## src/rtl/axil_host_bfm_core_if.sv

```systemverilog
// AXI4-Lite bus bundle between the host BFM engine (master) and the device under test (slave).
interface axil_host_bfm_core_if #(
  parameter int unsigned ADDR_WIDTH = 11,
  parameter int unsigned DATA_WIDTH = 32
);
  localparam int unsigned STRB_WIDTH = DATA_WIDTH / 8;

  logic [ADDR_WIDTH-1:0] awaddr;
  logic [2:0]            awprot;
  logic                  awvalid;
  logic                  awready;
  logic [DATA_WIDTH-1:0] wdata;
  logic [STRB_WIDTH-1:0] wstrb;
  logic                  wvalid;
  logic                  wready;
  logic [1:0]            bresp;
  logic                  bvalid;
  logic                  bready;
  logic [ADDR_WIDTH-1:0] araddr;
  logic [2:0]            arprot;
  logic                  arvalid;
  logic                  arready;
  logic [DATA_WIDTH-1:0] rdata;
  logic [1:0]            rresp;
  logic                  rvalid;
  logic                  rready;

  modport master (
    output awaddr, awprot, awvalid, input awready,
    output wdata, wstrb, wvalid, input wready,
    input bresp, bvalid, output bready,
    output araddr, arprot, arvalid, input arready,
    input rdata, rresp, rvalid, output rready
  );

  modport slave (
    input awaddr, awprot, awvalid, output awready,
    input wdata, wstrb, wvalid, output wready,
    output bresp, bvalid, input bready,
    input araddr, arprot, arvalid, output arready,
    output rdata, rresp, rvalid, input rready
  );
endinterface

```

## src/rtl/axil_host_bfm_core.sv

```systemverilog
// Host-side harness engine: single register commands to AXI4-Lite master transactions with timeout,
// a GPIO output register, synchronized GPIO inputs and an AXI-Stream beat/frame monitor.
module axil_host_bfm_core #(
  parameter int unsigned DATA_WIDTH     = 32,
  parameter int unsigned ADDR_WIDTH     = 11,
  parameter int unsigned NUMB_INPUT_IO  = 1,
  parameter int unsigned NUMB_OUTPUT_IO = 3,
  parameter int unsigned T_DATA_WIDTH   = 64,
  parameter int unsigned T_USER_WIDTH   = 4,
  parameter int unsigned TIMEOUT_CYCLES = 1024
) (
  input  logic                      aclk,
  input  logic                      aclk_reset_n,
  input  logic                      cmd_valid,
  output logic                      cmd_ready,
  input  logic                      cmd_write,
  input  logic [ADDR_WIDTH-1:0]     cmd_addr,
  input  logic [DATA_WIDTH-1:0]     cmd_wdata,
  input  logic [DATA_WIDTH/8-1:0]   cmd_wstrb,
  output logic                      rsp_valid,
  output logic [DATA_WIDTH-1:0]     rsp_rdata,
  output logic [1:0]                rsp_resp,
  output logic                      rsp_timeout,
  axil_host_bfm_core_if.master      m_axil,
  input  logic                      gpio_out_we,
  input  logic [NUMB_OUTPUT_IO-1:0] gpio_out_wdata,
  output logic [NUMB_OUTPUT_IO-1:0] output_reg,
  input  logic [NUMB_INPUT_IO-1:0]  input_io,
  output logic [NUMB_INPUT_IO-1:0]  gpio_in,
  output logic [NUMB_INPUT_IO-1:0]  gpio_in_rise,
  input  logic                      axis_ready_en,
  input  logic [T_DATA_WIDTH-1:0]   tdata,
  input  logic [T_USER_WIDTH-1:0]   tuser,
  input  logic                      tlast,
  input  logic                      tvalid,
  output logic                      tready,
  output logic [31:0]               beat_count,
  output logic [31:0]               frame_count,
  output logic [T_USER_WIDTH-1:0]   last_tuser,
  output logic [T_DATA_WIDTH-1:0]   last_tdata
);

  localparam int unsigned STRB_WIDTH = DATA_WIDTH / 8;
  localparam int unsigned TMO_WIDTH  = $clog2(TIMEOUT_CYCLES + 1);
  localparam logic [TMO_WIDTH-1:0] TMO_LAST = TMO_WIDTH'(TIMEOUT_CYCLES - 1);

  typedef enum logic [2:0] {
    S_IDLE, S_WR, S_WR_RESP, S_RD_ADDR, S_RD_DATA, S_DONE
  } state_e;

  state_e                    state_q, state_d;
  logic                      cmd_ready_q, cmd_ready_d;
  logic [ADDR_WIDTH-1:0]     addr_q, addr_d;
  logic [DATA_WIDTH-1:0]     wdata_q, wdata_d;
  logic [STRB_WIDTH-1:0]     wstrb_q, wstrb_d;
  logic                      awvalid_q, awvalid_d;
  logic                      wvalid_q, wvalid_d;
  logic                      bready_q, bready_d;
  logic                      arvalid_q, arvalid_d;
  logic                      rready_q, rready_d;
  logic                      rsp_valid_q, rsp_valid_d;
  logic [DATA_WIDTH-1:0]     rsp_rdata_q, rsp_rdata_d;
  logic [1:0]                rsp_resp_q, rsp_resp_d;
  logic                      rsp_timeout_q, rsp_timeout_d;
  logic [TMO_WIDTH-1:0]      tmo_cnt_q, tmo_cnt_d;
  logic [NUMB_OUTPUT_IO-1:0] output_reg_q, output_reg_d;
  logic [NUMB_INPUT_IO-1:0]  sync1_q, sync1_d;
  logic [NUMB_INPUT_IO-1:0]  gpio_in_q, gpio_in_d;
  logic [NUMB_INPUT_IO-1:0]  rise_q, rise_d;
  logic [31:0]               beat_count_q, beat_count_d;
  logic [31:0]               frame_count_q, frame_count_d;
  logic [T_USER_WIDTH-1:0]   last_tuser_q, last_tuser_d;
  logic [T_DATA_WIDTH-1:0]   last_tdata_q, last_tdata_d;

  logic                      tmo_hit_c;
  logic                      aw_done_c, w_done_c;
  logic                      finish_c, abort_c;
  logic [DATA_WIDTH-1:0]     fin_data_c;
  logic [1:0]                fin_resp_c;

  // Transaction FSM; a handshake seen in the timeout cycle wins over the abort.
  always_comb begin
    state_d       = state_q;
    cmd_ready_d   = cmd_ready_q;
    addr_d        = addr_q;
    wdata_d       = wdata_q;
    wstrb_d       = wstrb_q;
    awvalid_d     = awvalid_q;
    wvalid_d      = wvalid_q;
    bready_d      = bready_q;
    arvalid_d     = arvalid_q;
    rready_d      = rready_q;
    rsp_valid_d   = 1'b0;
    rsp_rdata_d   = rsp_rdata_q;
    rsp_resp_d    = rsp_resp_q;
    rsp_timeout_d = rsp_timeout_q;
    tmo_cnt_d     = tmo_cnt_q;
    finish_c      = 1'b0;
    abort_c       = 1'b0;
    fin_data_c    = '0;
    fin_resp_c    = 2'b00;
    tmo_hit_c     = (tmo_cnt_q >= TMO_LAST);
    aw_done_c     = !awvalid_q || m_axil.awready;
    w_done_c      = !wvalid_q || m_axil.wready;

    if (state_q != S_IDLE && state_q != S_DONE) begin
      tmo_cnt_d = tmo_cnt_q + TMO_WIDTH'(1);
    end

    unique case (state_q)
      S_IDLE: begin
        if (cmd_valid && cmd_ready_q) begin
          cmd_ready_d = 1'b0;
          tmo_cnt_d   = '0;
          addr_d      = cmd_addr;
          wdata_d     = cmd_wdata;
          wstrb_d     = cmd_wstrb;
          if (cmd_write) begin
            state_d   = S_WR;
            awvalid_d = 1'b1;
            wvalid_d  = 1'b1;
          end else begin
            state_d   = S_RD_ADDR;
            arvalid_d = 1'b1;
          end
        end
      end
      S_WR: begin
        if (awvalid_q && m_axil.awready) awvalid_d = 1'b0;
        if (wvalid_q && m_axil.wready)   wvalid_d  = 1'b0;
        if (aw_done_c && w_done_c) begin
          state_d  = S_WR_RESP;
          bready_d = 1'b1;
        end else if (tmo_hit_c) begin
          abort_c = 1'b1;
        end
      end
      S_WR_RESP: begin
        if (m_axil.bvalid) begin
          bready_d   = 1'b0;
          finish_c   = 1'b1;
          fin_resp_c = m_axil.bresp;
        end else if (tmo_hit_c) begin
          abort_c = 1'b1;
        end
      end
      S_RD_ADDR: begin
        if (m_axil.arready) begin
          arvalid_d = 1'b0;
          rready_d  = 1'b1;
          state_d   = S_RD_DATA;
        end else if (tmo_hit_c) begin
          abort_c = 1'b1;
        end
      end
      S_RD_DATA: begin
        if (m_axil.rvalid) begin
          rready_d   = 1'b0;
          finish_c   = 1'b1;
          fin_data_c = m_axil.rdata;
          fin_resp_c = m_axil.rresp;
        end else if (tmo_hit_c) begin
          abort_c = 1'b1;
        end
      end
      S_DONE: begin
        state_d     = S_IDLE;
        cmd_ready_d = 1'b1;
      end
      default: begin
        state_d     = S_IDLE;
        cmd_ready_d = 1'b1;
      end
    endcase

    if (finish_c) begin
      state_d       = S_DONE;
      rsp_valid_d   = 1'b1;
      rsp_rdata_d   = fin_data_c;
      rsp_resp_d    = fin_resp_c;
      rsp_timeout_d = 1'b0;
    end
    if (abort_c) begin
      state_d       = S_DONE;
      awvalid_d     = 1'b0;
      wvalid_d      = 1'b0;
      bready_d      = 1'b0;
      arvalid_d     = 1'b0;
      rready_d      = 1'b0;
      rsp_valid_d   = 1'b1;
      rsp_rdata_d   = '0;
      rsp_resp_d    = 2'b10;
      rsp_timeout_d = 1'b1;
    end
  end

  // GPIO register, input synchronizer/edge detect and stream monitor, all FSM-independent.
  always_comb begin
    output_reg_d  = gpio_out_we ? gpio_out_wdata : output_reg_q;
    sync1_d       = input_io;
    gpio_in_d     = sync1_q;
    rise_d        = sync1_q & ~gpio_in_q;
    beat_count_d  = beat_count_q;
    frame_count_d = frame_count_q;
    last_tuser_d  = last_tuser_q;
    last_tdata_d  = last_tdata_q;
    if (tvalid && axis_ready_en) begin
      beat_count_d = beat_count_q + 32'd1;
      last_tuser_d = tuser;
      last_tdata_d = tdata;
      if (tlast) frame_count_d = frame_count_q + 32'd1;
    end
  end

  always_ff @(posedge aclk or negedge aclk_reset_n) begin
    if (!aclk_reset_n) begin
      state_q       <= S_IDLE;
      cmd_ready_q   <= 1'b1;
      addr_q        <= '0;
      wdata_q       <= '0;
      wstrb_q       <= '0;
      awvalid_q     <= 1'b0;
      wvalid_q      <= 1'b0;
      bready_q      <= 1'b0;
      arvalid_q     <= 1'b0;
      rready_q      <= 1'b0;
      rsp_valid_q   <= 1'b0;
      rsp_rdata_q   <= '0;
      rsp_resp_q    <= 2'b00;
      rsp_timeout_q <= 1'b0;
      tmo_cnt_q     <= '0;
      output_reg_q  <= '0;
      sync1_q       <= '0;
      gpio_in_q     <= '0;
      rise_q        <= '0;
      beat_count_q  <= '0;
      frame_count_q <= '0;
      last_tuser_q  <= '0;
      last_tdata_q  <= '0;
    end else begin
      state_q       <= state_d;
      cmd_ready_q   <= cmd_ready_d;
      addr_q        <= addr_d;
      wdata_q       <= wdata_d;
      wstrb_q       <= wstrb_d;
      awvalid_q     <= awvalid_d;
      wvalid_q      <= wvalid_d;
      bready_q      <= bready_d;
      arvalid_q     <= arvalid_d;
      rready_q      <= rready_d;
      rsp_valid_q   <= rsp_valid_d;
      rsp_rdata_q   <= rsp_rdata_d;
      rsp_resp_q    <= rsp_resp_d;
      rsp_timeout_q <= rsp_timeout_d;
      tmo_cnt_q     <= tmo_cnt_d;
      output_reg_q  <= output_reg_d;
      sync1_q       <= sync1_d;
      gpio_in_q     <= gpio_in_d;
      rise_q        <= rise_d;
      beat_count_q  <= beat_count_d;
      frame_count_q <= frame_count_d;
      last_tuser_q  <= last_tuser_d;
      last_tdata_q  <= last_tdata_d;
    end
  end

  assign cmd_ready      = cmd_ready_q;
  assign rsp_valid      = rsp_valid_q;
  assign rsp_rdata      = rsp_rdata_q;
  assign rsp_resp       = rsp_resp_q;
  assign rsp_timeout    = rsp_timeout_q;
  assign m_axil.awaddr  = addr_q;
  assign m_axil.awprot  = 3'b000;
  assign m_axil.awvalid = awvalid_q;
  assign m_axil.wdata   = wdata_q;
  assign m_axil.wstrb   = wstrb_q;
  assign m_axil.wvalid  = wvalid_q;
  assign m_axil.bready  = bready_q;
  assign m_axil.araddr  = addr_q;
  assign m_axil.arprot  = 3'b000;
  assign m_axil.arvalid = arvalid_q;
  assign m_axil.rready  = rready_q;
  assign output_reg     = output_reg_q;
  assign gpio_in        = gpio_in_q;
  assign gpio_in_rise   = rise_q;
  assign tready         = axis_ready_en;
  assign beat_count     = beat_count_q;
  assign frame_count    = frame_count_q;
  assign last_tuser     = last_tuser_q;
  assign last_tdata     = last_tdata_q;

endmodule

```

## src/flat_wrapper.sv

```systemverilog
// flat-port wrapper written by rule: the top's interface ports become plain ports
module axil_host_bfm_core_flat 
#(
  parameter int unsigned DATA_WIDTH     = 32,
  parameter int unsigned ADDR_WIDTH     = 11,
  parameter int unsigned NUMB_INPUT_IO  = 1,
  parameter int unsigned NUMB_OUTPUT_IO = 3,
  parameter int unsigned T_DATA_WIDTH   = 64,
  parameter int unsigned T_USER_WIDTH   = 4,
  parameter int unsigned TIMEOUT_CYCLES = 1024
)
  (aclk, aclk_reset_n, cmd_valid, cmd_ready, cmd_write, cmd_addr, cmd_wdata, cmd_wstrb, rsp_valid, rsp_rdata, rsp_resp, rsp_timeout, gpio_out_we, gpio_out_wdata, output_reg, input_io, gpio_in, gpio_in_rise, axis_ready_en, tdata, tuser, tlast, tvalid, tready, beat_count, frame_count, last_tuser, last_tdata, m_axil_awaddr, m_axil_awprot, m_axil_awvalid, m_axil_awready, m_axil_wdata, m_axil_wstrb, m_axil_wvalid, m_axil_wready, m_axil_bresp, m_axil_bvalid, m_axil_bready, m_axil_araddr, m_axil_arprot, m_axil_arvalid, m_axil_arready, m_axil_rdata, m_axil_rresp, m_axil_rvalid, m_axil_rready);
  axil_host_bfm_core_if #(.ADDR_WIDTH(ADDR_WIDTH), .DATA_WIDTH(DATA_WIDTH)) m_axil_i ();
  input  logic aclk;
  input  logic aclk_reset_n;
  input  logic cmd_valid;
  output logic cmd_ready;
  input  logic cmd_write;
  input  logic [ADDR_WIDTH-1:0] cmd_addr;
  input  logic [DATA_WIDTH-1:0] cmd_wdata;
  input  logic [DATA_WIDTH/8-1:0] cmd_wstrb;
  output logic rsp_valid;
  output logic [DATA_WIDTH-1:0] rsp_rdata;
  output logic [1:0] rsp_resp;
  output logic rsp_timeout;
  input  logic gpio_out_we;
  input  logic [NUMB_OUTPUT_IO-1:0] gpio_out_wdata;
  output logic [NUMB_OUTPUT_IO-1:0] output_reg;
  input  logic [NUMB_INPUT_IO-1:0] input_io;
  output logic [NUMB_INPUT_IO-1:0] gpio_in;
  output logic [NUMB_INPUT_IO-1:0] gpio_in_rise;
  input  logic axis_ready_en;
  input  logic [T_DATA_WIDTH-1:0] tdata;
  input  logic [T_USER_WIDTH-1:0] tuser;
  input  logic tlast;
  input  logic tvalid;
  output logic tready;
  output logic [31:0] beat_count;
  output logic [31:0] frame_count;
  output logic [T_USER_WIDTH-1:0] last_tuser;
  output logic [T_DATA_WIDTH-1:0] last_tdata;
  output wire logic [$bits(m_axil_i.awaddr)-1:0] m_axil_awaddr;
  output wire logic [$bits(m_axil_i.awprot)-1:0] m_axil_awprot;
  output wire logic [$bits(m_axil_i.awvalid)-1:0] m_axil_awvalid;
  input wire logic [$bits(m_axil_i.awready)-1:0] m_axil_awready;
  output wire logic [$bits(m_axil_i.wdata)-1:0] m_axil_wdata;
  output wire logic [$bits(m_axil_i.wstrb)-1:0] m_axil_wstrb;
  output wire logic [$bits(m_axil_i.wvalid)-1:0] m_axil_wvalid;
  input wire logic [$bits(m_axil_i.wready)-1:0] m_axil_wready;
  input wire logic [$bits(m_axil_i.bresp)-1:0] m_axil_bresp;
  input wire logic [$bits(m_axil_i.bvalid)-1:0] m_axil_bvalid;
  output wire logic [$bits(m_axil_i.bready)-1:0] m_axil_bready;
  output wire logic [$bits(m_axil_i.araddr)-1:0] m_axil_araddr;
  output wire logic [$bits(m_axil_i.arprot)-1:0] m_axil_arprot;
  output wire logic [$bits(m_axil_i.arvalid)-1:0] m_axil_arvalid;
  input wire logic [$bits(m_axil_i.arready)-1:0] m_axil_arready;
  input wire logic [$bits(m_axil_i.rdata)-1:0] m_axil_rdata;
  input wire logic [$bits(m_axil_i.rresp)-1:0] m_axil_rresp;
  input wire logic [$bits(m_axil_i.rvalid)-1:0] m_axil_rvalid;
  output wire logic [$bits(m_axil_i.rready)-1:0] m_axil_rready;
  assign m_axil_awaddr = m_axil_i.awaddr;
  assign m_axil_awprot = m_axil_i.awprot;
  assign m_axil_awvalid = m_axil_i.awvalid;
  assign m_axil_i.awready = m_axil_awready;
  assign m_axil_wdata = m_axil_i.wdata;
  assign m_axil_wstrb = m_axil_i.wstrb;
  assign m_axil_wvalid = m_axil_i.wvalid;
  assign m_axil_i.wready = m_axil_wready;
  assign m_axil_i.bresp = m_axil_bresp;
  assign m_axil_i.bvalid = m_axil_bvalid;
  assign m_axil_bready = m_axil_i.bready;
  assign m_axil_araddr = m_axil_i.araddr;
  assign m_axil_arprot = m_axil_i.arprot;
  assign m_axil_arvalid = m_axil_i.arvalid;
  assign m_axil_i.arready = m_axil_arready;
  assign m_axil_i.rdata = m_axil_rdata;
  assign m_axil_i.rresp = m_axil_rresp;
  assign m_axil_i.rvalid = m_axil_rvalid;
  assign m_axil_rready = m_axil_i.rready;
  axil_host_bfm_core #(.DATA_WIDTH(DATA_WIDTH), .ADDR_WIDTH(ADDR_WIDTH), .NUMB_INPUT_IO(NUMB_INPUT_IO), .NUMB_OUTPUT_IO(NUMB_OUTPUT_IO), .T_DATA_WIDTH(T_DATA_WIDTH), .T_USER_WIDTH(T_USER_WIDTH), .TIMEOUT_CYCLES(TIMEOUT_CYCLES)) u_core (.aclk(aclk), .aclk_reset_n(aclk_reset_n), .cmd_valid(cmd_valid), .cmd_ready(cmd_ready), .cmd_write(cmd_write), .cmd_addr(cmd_addr), .cmd_wdata(cmd_wdata), .cmd_wstrb(cmd_wstrb), .rsp_valid(rsp_valid), .rsp_rdata(rsp_rdata), .rsp_resp(rsp_resp), .rsp_timeout(rsp_timeout), .m_axil(m_axil_i), .gpio_out_we(gpio_out_we), .gpio_out_wdata(gpio_out_wdata), .output_reg(output_reg), .input_io(input_io), .gpio_in(gpio_in), .gpio_in_rise(gpio_in_rise), .axis_ready_en(axis_ready_en), .tdata(tdata), .tuser(tuser), .tlast(tlast), .tvalid(tvalid), .tready(tready), .beat_count(beat_count), .frame_count(frame_count), .last_tuser(last_tuser), .last_tdata(last_tdata));
endmodule
```

## config.mk

```make
export PLATFORM = asap7
export DESIGN_NAME = axil_host_bfm_core_flat
export DESIGN_NICKNAME = d
export VERILOG_FILES = /design/src/rtl/axil_host_bfm_core_if.sv /design/src/rtl/axil_host_bfm_core.sv /design/src/flat_wrapper.sv
export SDC_FILE = /design/constraint.sdc
export NUM_CORES = 1
export LEC_CHECK = 0
export ABC_AREA = 1
export BUFFER_PORTS_ARGS = -buffer_cell BUFx2_ASAP7_75t_R
export CELL_PAD_IN_SITES_DETAIL_PLACEMENT = 1
export CELL_PAD_IN_SITES_GLOBAL_PLACEMENT = 2
export CORE_MARGIN = 1.5
export CORE_UTILIZATION = 34
export CORNER = TC
export DETAILED_ROUTE_END_ITERATION = 8
export PLACE_DENSITY = 0.87
export SLEW_MARGIN = 10
export SYNTH_ARGS = -nofsm -noshare
export SYNTH_HDL_FRONTEND = slang
export SYNTH_SLANG_ARGS = --single-unit
```

## constraint.sdc

```tcl
# times in ps, capacitances in fF
create_clock -name aclk -period 390 [get_ports aclk]
set_clock_uncertainty 5 [all_clocks]
set_input_delay 78 -clock aclk [delete_from_list [all_inputs] [get_ports aclk]]
set_output_delay 78 -clock aclk [all_outputs]
set_load 1 [all_outputs]
```

# Word level (Yosys, flattened, before mapping)
# Index checks and enable logic that the tools add are counted.
op_classes:
  n_div: 0
  shift: 0
  eq_ne: 19
  n_reduce_logical: 28
  n_lt_le_gt_ge: 1
  mul: 0
  addsub: 3
  mux: 55
  n_bitwise: 3
ops:
  columns: ["operator", "n"]
  rows:
  - ["$mux W32", 4]
  - ["$add A32 B1 Y32 const B", 2]
  - ["$mux W11", 3]
  - ["$mux W1", 28]
  - ["$reduce_and A4 Y1", 4]
  - ["$mux W3", 5]
  - ["$ne A3 B1 Y1 const B", 5]
  - ["$ne A3 B2 Y1 const B", 5]
  - ["$reduce_bool A3 Y1", 5]
  - ["$pmux W1 S2", 7]
  - ["$pmux W3 S4", 1]
  - ["$add A11 B1 Y11 const B", 1]
  - ["$ge A11 B10 Y1 const B", 1]
  - ["$mux W2", 5]
  - ["$ne A4 B1 Y1 const B", 2]
  - ["$eq A3 B2 Y1 const B", 2]
  - ["$logic_and A1 B1 Y1", 6]
  - ["$reduce_and A2 Y1", 3]
  - ["$reduce_and A3 Y1", 2]
  - ["$ne A4 B2 Y1 const B", 1]
  - ["$pmux W1 S4", 1]
  - ["$pmux W2 S2", 1]
  - ["$reduce_or A4 Y1", 1]
  - ["$eq A3 B1 Y1 const B", 1]
  - ["other kinds (10)", 13]
word_totals:
  n_memories: 0
  latch_bits: 0
  mem_bits_ro: 0
  ff_bits: 241
  ramBits: 0
  output_inout_bits: 244

# Depth between registers and ports, before layout
logic_depth:
  depth_word: 7
  depth_mapped: 9
  ltp_nobuf: 9

# Worst setup path before layout
# OpenSTA, ideal clock, no wires.
synth_path:
  path_kind: "reg-to-reg"
  start: "register u_core.state_q[2]"
  end: "register u_core.rsp_rdata_q[22] (netlist: u_core.rsp_rdata[22])"
  t_arrival_ps: 276.3
  n_path_buf: 1
  setup_slack_ps: 89.8
  path_stages_with_launch: 10
  required_time_ps: 366.1
  setup_ps: 18.9
  cell_sequence: "DFFASRHQNx1 -> NAND2x2 -> NOR2x1 -> NAND2x2 -> NAND2x2 -> INVx2 -> NAND2x2 -> AOI21x1 -> BUFx6f -> AO22x2"
synth_between:
  elab_chain_len: 4
synth_rtl:
  columns: ["item", "line", "rtl"]
  rows:
  - ["start: declaration", "axil_host_bfm_core.sv:51", "state_e state_q, state_d;"]
  - ["start signal: assignment", "axil_host_bfm_core.sv:241", "state_q <= state_d;"]
  - ["$eq A3 B3 Y1", "axil_host_bfm_core.sv:110", "unique case (state_q)"]
  - ["$mux W32", "axil_host_bfm_core.sv:110", null]
  - ["$mux W32", "axil_host_bfm_core.sv:176", "if (finish_c) begin"]
  - ["$mux W32", "axil_host_bfm_core.sv:183", "if (abort_c) begin"]
  - ["end signal: assignment", "axil_host_bfm_core.sv:252", "rsp_rdata_q <= rsp_rdata_d;"]
  - ["end: declaration", "axil_host_bfm_core.sv:62", "logic [DATA_WIDTH-1:0] rsp_rdata_q, rsp_rdata_d;"]
# Parallel ways exist; a longest one is shown, timed or not. The select of a mux whose other input is x is not followed.
# A chain may end at the register's enable or synchronous reset.

# Worst setup path after layout
layout_path:
  start: "register u_core.state_q[2]"
  end: "register u_core.rsp_rdata_q[19] (netlist: u_core.rsp_rdata[19])"
# Same word-level chain as after synthesis.

==> results.txt <==
Summed over all nets, the half-perimeter wirelength after detailed placement is about 3.7 mm. The worst register-to-register path begins at u_core.state_q[2]. The total wire length is 4.76 mm.

The post-route clock period utilization is between 80% and 90%. The total DRC errors in the routed layout came out at 0. For the final routed database, the setup TNS stands at 0 ps. The xor-xnor portion of the synthesized cell area came out at 4.02%. The cell depth of the worst flop-to-flop path is 9.

The portion of the post-synthesis area used by sequential elements came out at between 50% and 60%. The diode insertion count for antenna repair came out at 0. The number of gates resized after CTS was 0. The final number of hold-violating endpoints came out at 0. After synthesis, the cell types taking the most area are DFFASRHQNx1_ASAP7_75t_R (52%), AND3x1_ASAP7_75t_R (7.5%), INVx1_ASAP7_75t_R (6.8%).

The total vias in the final route is ~13000. The final count of pins violating max slew came out at 0. Of the cells placed in the final design, the portion with a size suffix greater than 1 is 31.2%. The start point of the worst min-delay path is m_axil_rdata[14]. Detailed routing placed a total of about 560 um of wire on M4.

The post-synthesis average cell area came out at 0.143 um^2. In the layout the commonest cells are BUFx2_ASAP7_75t_R (411), INVx1_ASAP7_75t_R (271), DFFASRHQNx1_ASAP7_75t_R (241), TIEHIx1_ASAP7_75t_R (241), AND3x1_ASAP7_75t_R (151). The maximum VDD drop is ~4.2 mV. The critical setup path kind is flip-flop to flip-flop. The flip-flop count of the largest register after layout came out at 64. The post-synthesis adder-cell area fraction is 0%. From synthesis to final layout, the design area changed by 27.9%. The placer's final routability congestion estimate is approximately 0.56. The count of non-filler cells in the finished layout came out at around 2000. For this design the top-level I/O count stands at just over 400. The largest fanout of any net on the critical path is 34. The capture endpoint of the worst hold path is u_core.rsp_rdata[14]. Entering global routing, the biggest net connects 91 pins.

Setup repair after global routing left no endpoint under its margin. The power per cell area came out at between 10000 and 15000 mW/mm^2. For this run, the number of Yosys warnings is 1.

The fraction of the mapped netlist area in simple logic gates is a little over a fifth. The min-delay analysis places its worst path in the category input pin to flip-flop. The worst setup path is captured at a flip-flop. The floorplan die area came out at between 600 and 700 um^2. In this run the tool buffered the top-level ports with 405 buffer cells. The depth of the worst hold-timing path came out at 2. The flip-flop and latch count after synthesis came out at approximately 240. The first-pass detailed-route iteration total is 4. The post-synthesis instance area is 176 um^2. The detailed-route vias per instance came out at ~6.5. The slack of the worst reg-to-reg path came out at ~60 ps. The cell leakage power came out at around 0.15 uW. The overall overflow remaining after global route came out at 0. The total M3 wirelength after detailed routing is ~2.1 mm. TritonCTS built the clock tree. The number of buffers on the longest clock path is 3. The number of CTS-inserted buffers is 16.

In this run, distinct cell masters in the synthesized netlist total 38. The number of placed cells counting well taps is 2000. The number of buffers added for setup after CTS came out at 0.

The core area is between 500 and 600 um^2. The cell sitting at the root of the clock tree is a BUFx8_ASAP7_75t_R. The most area-hungry cell type in the Yosys netlist is DFFASRHQNx1_ASAP7_75t_R. The number of global-route vias before repair is 12500. The max-cap violation count came out at 0. The number of instances in the synthesized netlist is between 1000 and 1500. The worst setup path is launched from a flip-flop. Setup violations remaining at the end of the flow were counted as 0.

The critical path data required time is around 450 ps. The starting utilization of the core area came out at approximately a third. The first global-routing pass estimated 7.18 mm of wire.

Leaving out fill and tap cells, the most frequent cell in the layout is BUFx2_ASAP7_75t_R. The die is approximately 26 um wide. The achievable clock frequency is roughly 3000 MHz. The wire length on M2 is between 1.5 and 2 mm. The detail-routed net length per standard cell came out at 2.34 um. The post-layout minimum cycle time came out at 329 ps. Data arrives at the worst endpoint at 390 ps. In the global route stage, overall resource usage came out at roughly 8.4%. The max-slew headroom at the worst pin came out at around 45%. Measured on the finished design, the core utilization comes to 44.2%. After clock tree synthesis, the clock-pin slew on the worst setup and hold paths is roughly 18 ps. The slew at the pin closest to its max-slew limit came out at ~180 ps. The flow ran to the end, and the final reports show no timing, DRC or antenna violations. Summing the areas of all compound-gate instances in the mapped netlist gives 12.5% of the synthesized area.

The remaining number of nets flagged by the antenna check after routing is 0. The standard-cell row count came out at 83. The largest family of logic cells by synthesized area is simple AND/OR/NAND/NOR gates. The violation count after the first detailed-routing iteration is approximately 220. The worst register-to-register path ends at u_core.rsp_rdata[19]. The clock latency of the later-clocked register in the worst-skew pair is 86 ps.

Measured along the y axis, the die boundary spans 25.7 um. For this run, the post-layout net count is approximately 2000. The clock drives around 240 sinks.

In this run the biggest area consumer among cell types represents between 50% and 60% of the synthesized area. The number of H-tree branching levels is 1. The number of fillers in the final layout came out at 3327.
==> routing by layer <==
metal / GRT usage [%] / vias up / part of all wire (%)
M1: - / 4835 / -
M2: 18.4 / 7260 / 37
M3: 15.9 / 809 / 45
M4: 4.31 / 267 / 12
M5: 2.86 / 4 / 6.0
M6: 0 / 0 / 0
M7: 0 / - / 0
==> Yosys cell counts <==
| cell | n |
|---|---|
| AND2x4_ASAP7_75t_R | 2 |
| OAI22x1_ASAP7_75t_R | 3 |
| OA21x2_ASAP7_75t_R | 8 |
| TIELOx1_ASAP7_75t_R | 1 |
| AOI22x1_ASAP7_75t_R | 2 |
| XOR2x2_ASAP7_75t_R | 44 |
| NOR3x2_ASAP7_75t_R | 1 |
| INVx3_ASAP7_75t_R | 2 |
| AO21x1_ASAP7_75t_R | 135 |
| NOR2x1_ASAP7_75t_R | 86 |
| AND2x2_ASAP7_75t_R | 20 |
| OR2x2_ASAP7_75t_R | 1 |
| DFFASRHQNx1_ASAP7_75t_R | 241 |
| NAND2x1_ASAP7_75t_R | 62 |
| AND3x1_ASAP7_75t_R | 151 |
| AND5x1_ASAP7_75t_R | 3 |
| INVx1_ASAP7_75t_R | 272 |
| AOI211x1_ASAP7_75t_R | 2 |
| AND4x1_ASAP7_75t_R | 10 |
| BUFx6f_ASAP7_75t_R | 6 |
| OA211x2_ASAP7_75t_R | 1 |
| AO32x1_ASAP7_75t_R | 1 |
| NOR2x2_ASAP7_75t_R | 2 |
| BUFx2_ASAP7_75t_R | 58 |
| AO22x1_ASAP7_75t_R | 3 |
| AO22x2_ASAP7_75t_R | 29 |
| OR3x1_ASAP7_75t_R | 4 |
| NOR3x1_ASAP7_75t_R | 13 |
| OAI21x1_ASAP7_75t_R | 18 |
| TIEHIx1_ASAP7_75t_R | 1 |
| NAND2x2_ASAP7_75t_R | 8 |
| NAND3x1_ASAP7_75t_R | 17 |
| NAND3x2_ASAP7_75t_R | 1 |
| INVx2_ASAP7_75t_R | 3 |
| AOI21x1_ASAP7_75t_R | 11 |
| AND3x4_ASAP7_75t_R | 1 |
| BUFx3_ASAP7_75t_R | 4 |
| OR4x1_ASAP7_75t_R | 4 |
==> through the flow <==
step / setup slack [ps] / power (uW) / instance area, um^2 / hold slack (ps)
floorplan: 89.8 / 1650 / 186 / 46.3
global placement: 62.3 / 1960 / 218 / 49.4
detailed placement: 58.0 / 1970 / 218 / 50.0
CTS: 59.3 / 2560 / 224 / 2.60
global route: 47.4 / 2640 / 225 / 0.477
finish: 61.4 / 2530 / 225 / 5.88
==> power by group <==
group / leakage (uW) / internal [uW] / switching, uW
sequential: 0.0401 / 865 / 97.5
clock: 0.00950 / 323 / 261
combinational: 0.104 / 457 / 531
total: 0.153 / 1640 / 890
==> how the worst max path moves through the flow <==
stage	from	end	slack, ps	cells after the start
final	u_core.state_q[2]	u_core.rsp_rdata[19]	61	9
after global routing	u_core.state_q[2]	u_core.rsp_rdata[5]	47	7
after CTS	u_core.beat_count[26]	beat_count[26]	59	2
after detailed placement	axis_ready_en	u_core.beat_count[18]	58	9
after global placement	axis_ready_en	u_core.beat_count[18]	62	9
after floorplan	u_core.state_q[2]	u_core.rsp_rdata[22]	90	9
==> cell type report <==
| class | count | area (um^2) | area share [%] |
|---|---|---|---|
| clock buffers | 24 | 6.02 | 2.68 |
| multi-input cells | 643 | 66.5 | 29.6 |
| inverters | 277 | 12.2 | 5.45 |
| tie cells | 247 | 10.8 | 4.81 |
| repair buffers | 431 | 32.6 | 14.5 |
| well taps | 166 | 4.84 | 2.16 |
| clock inverters | 2 | 0.204 | 0.0909 |
| flip-flops and latches | 241 | 91.4 | 40.7 |
==> cells by family after synthesis <==
group | count (synthesis)
AND/OR/NAND/NOR | 386
buffers and inverters | 345
flip-flops | 241
AO/OA/AOI/OAI | 213
XOR/XNOR | 44
other | 2
==> repair_timing <==
action,CTS,global route
setup endpoints to repair,0,0
hold buffers,1,3
hold endpoints to repair,1,35
==> worst max-delay path, stage by stage (launching register included) <==
cell                     delay (ps)
DFFASRHQNx1_ASAP7_75t_R          87
NAND2x2_ASAP7_75t_R              33
NOR2x1_ASAP7_75t_R               24
NAND2x2_ASAP7_75t_R              27
NAND2x2_ASAP7_75t_R              13
INVx2_ASAP7_75t_R                13
NAND2x2_ASAP7_75t_R              13
AOI21x1_ASAP7_75t_R              20
BUFx6f_ASAP7_75t_R               32
AO22x2_ASAP7_75t_R               29
Note: power is estimated with default switching activity, not from simulation.
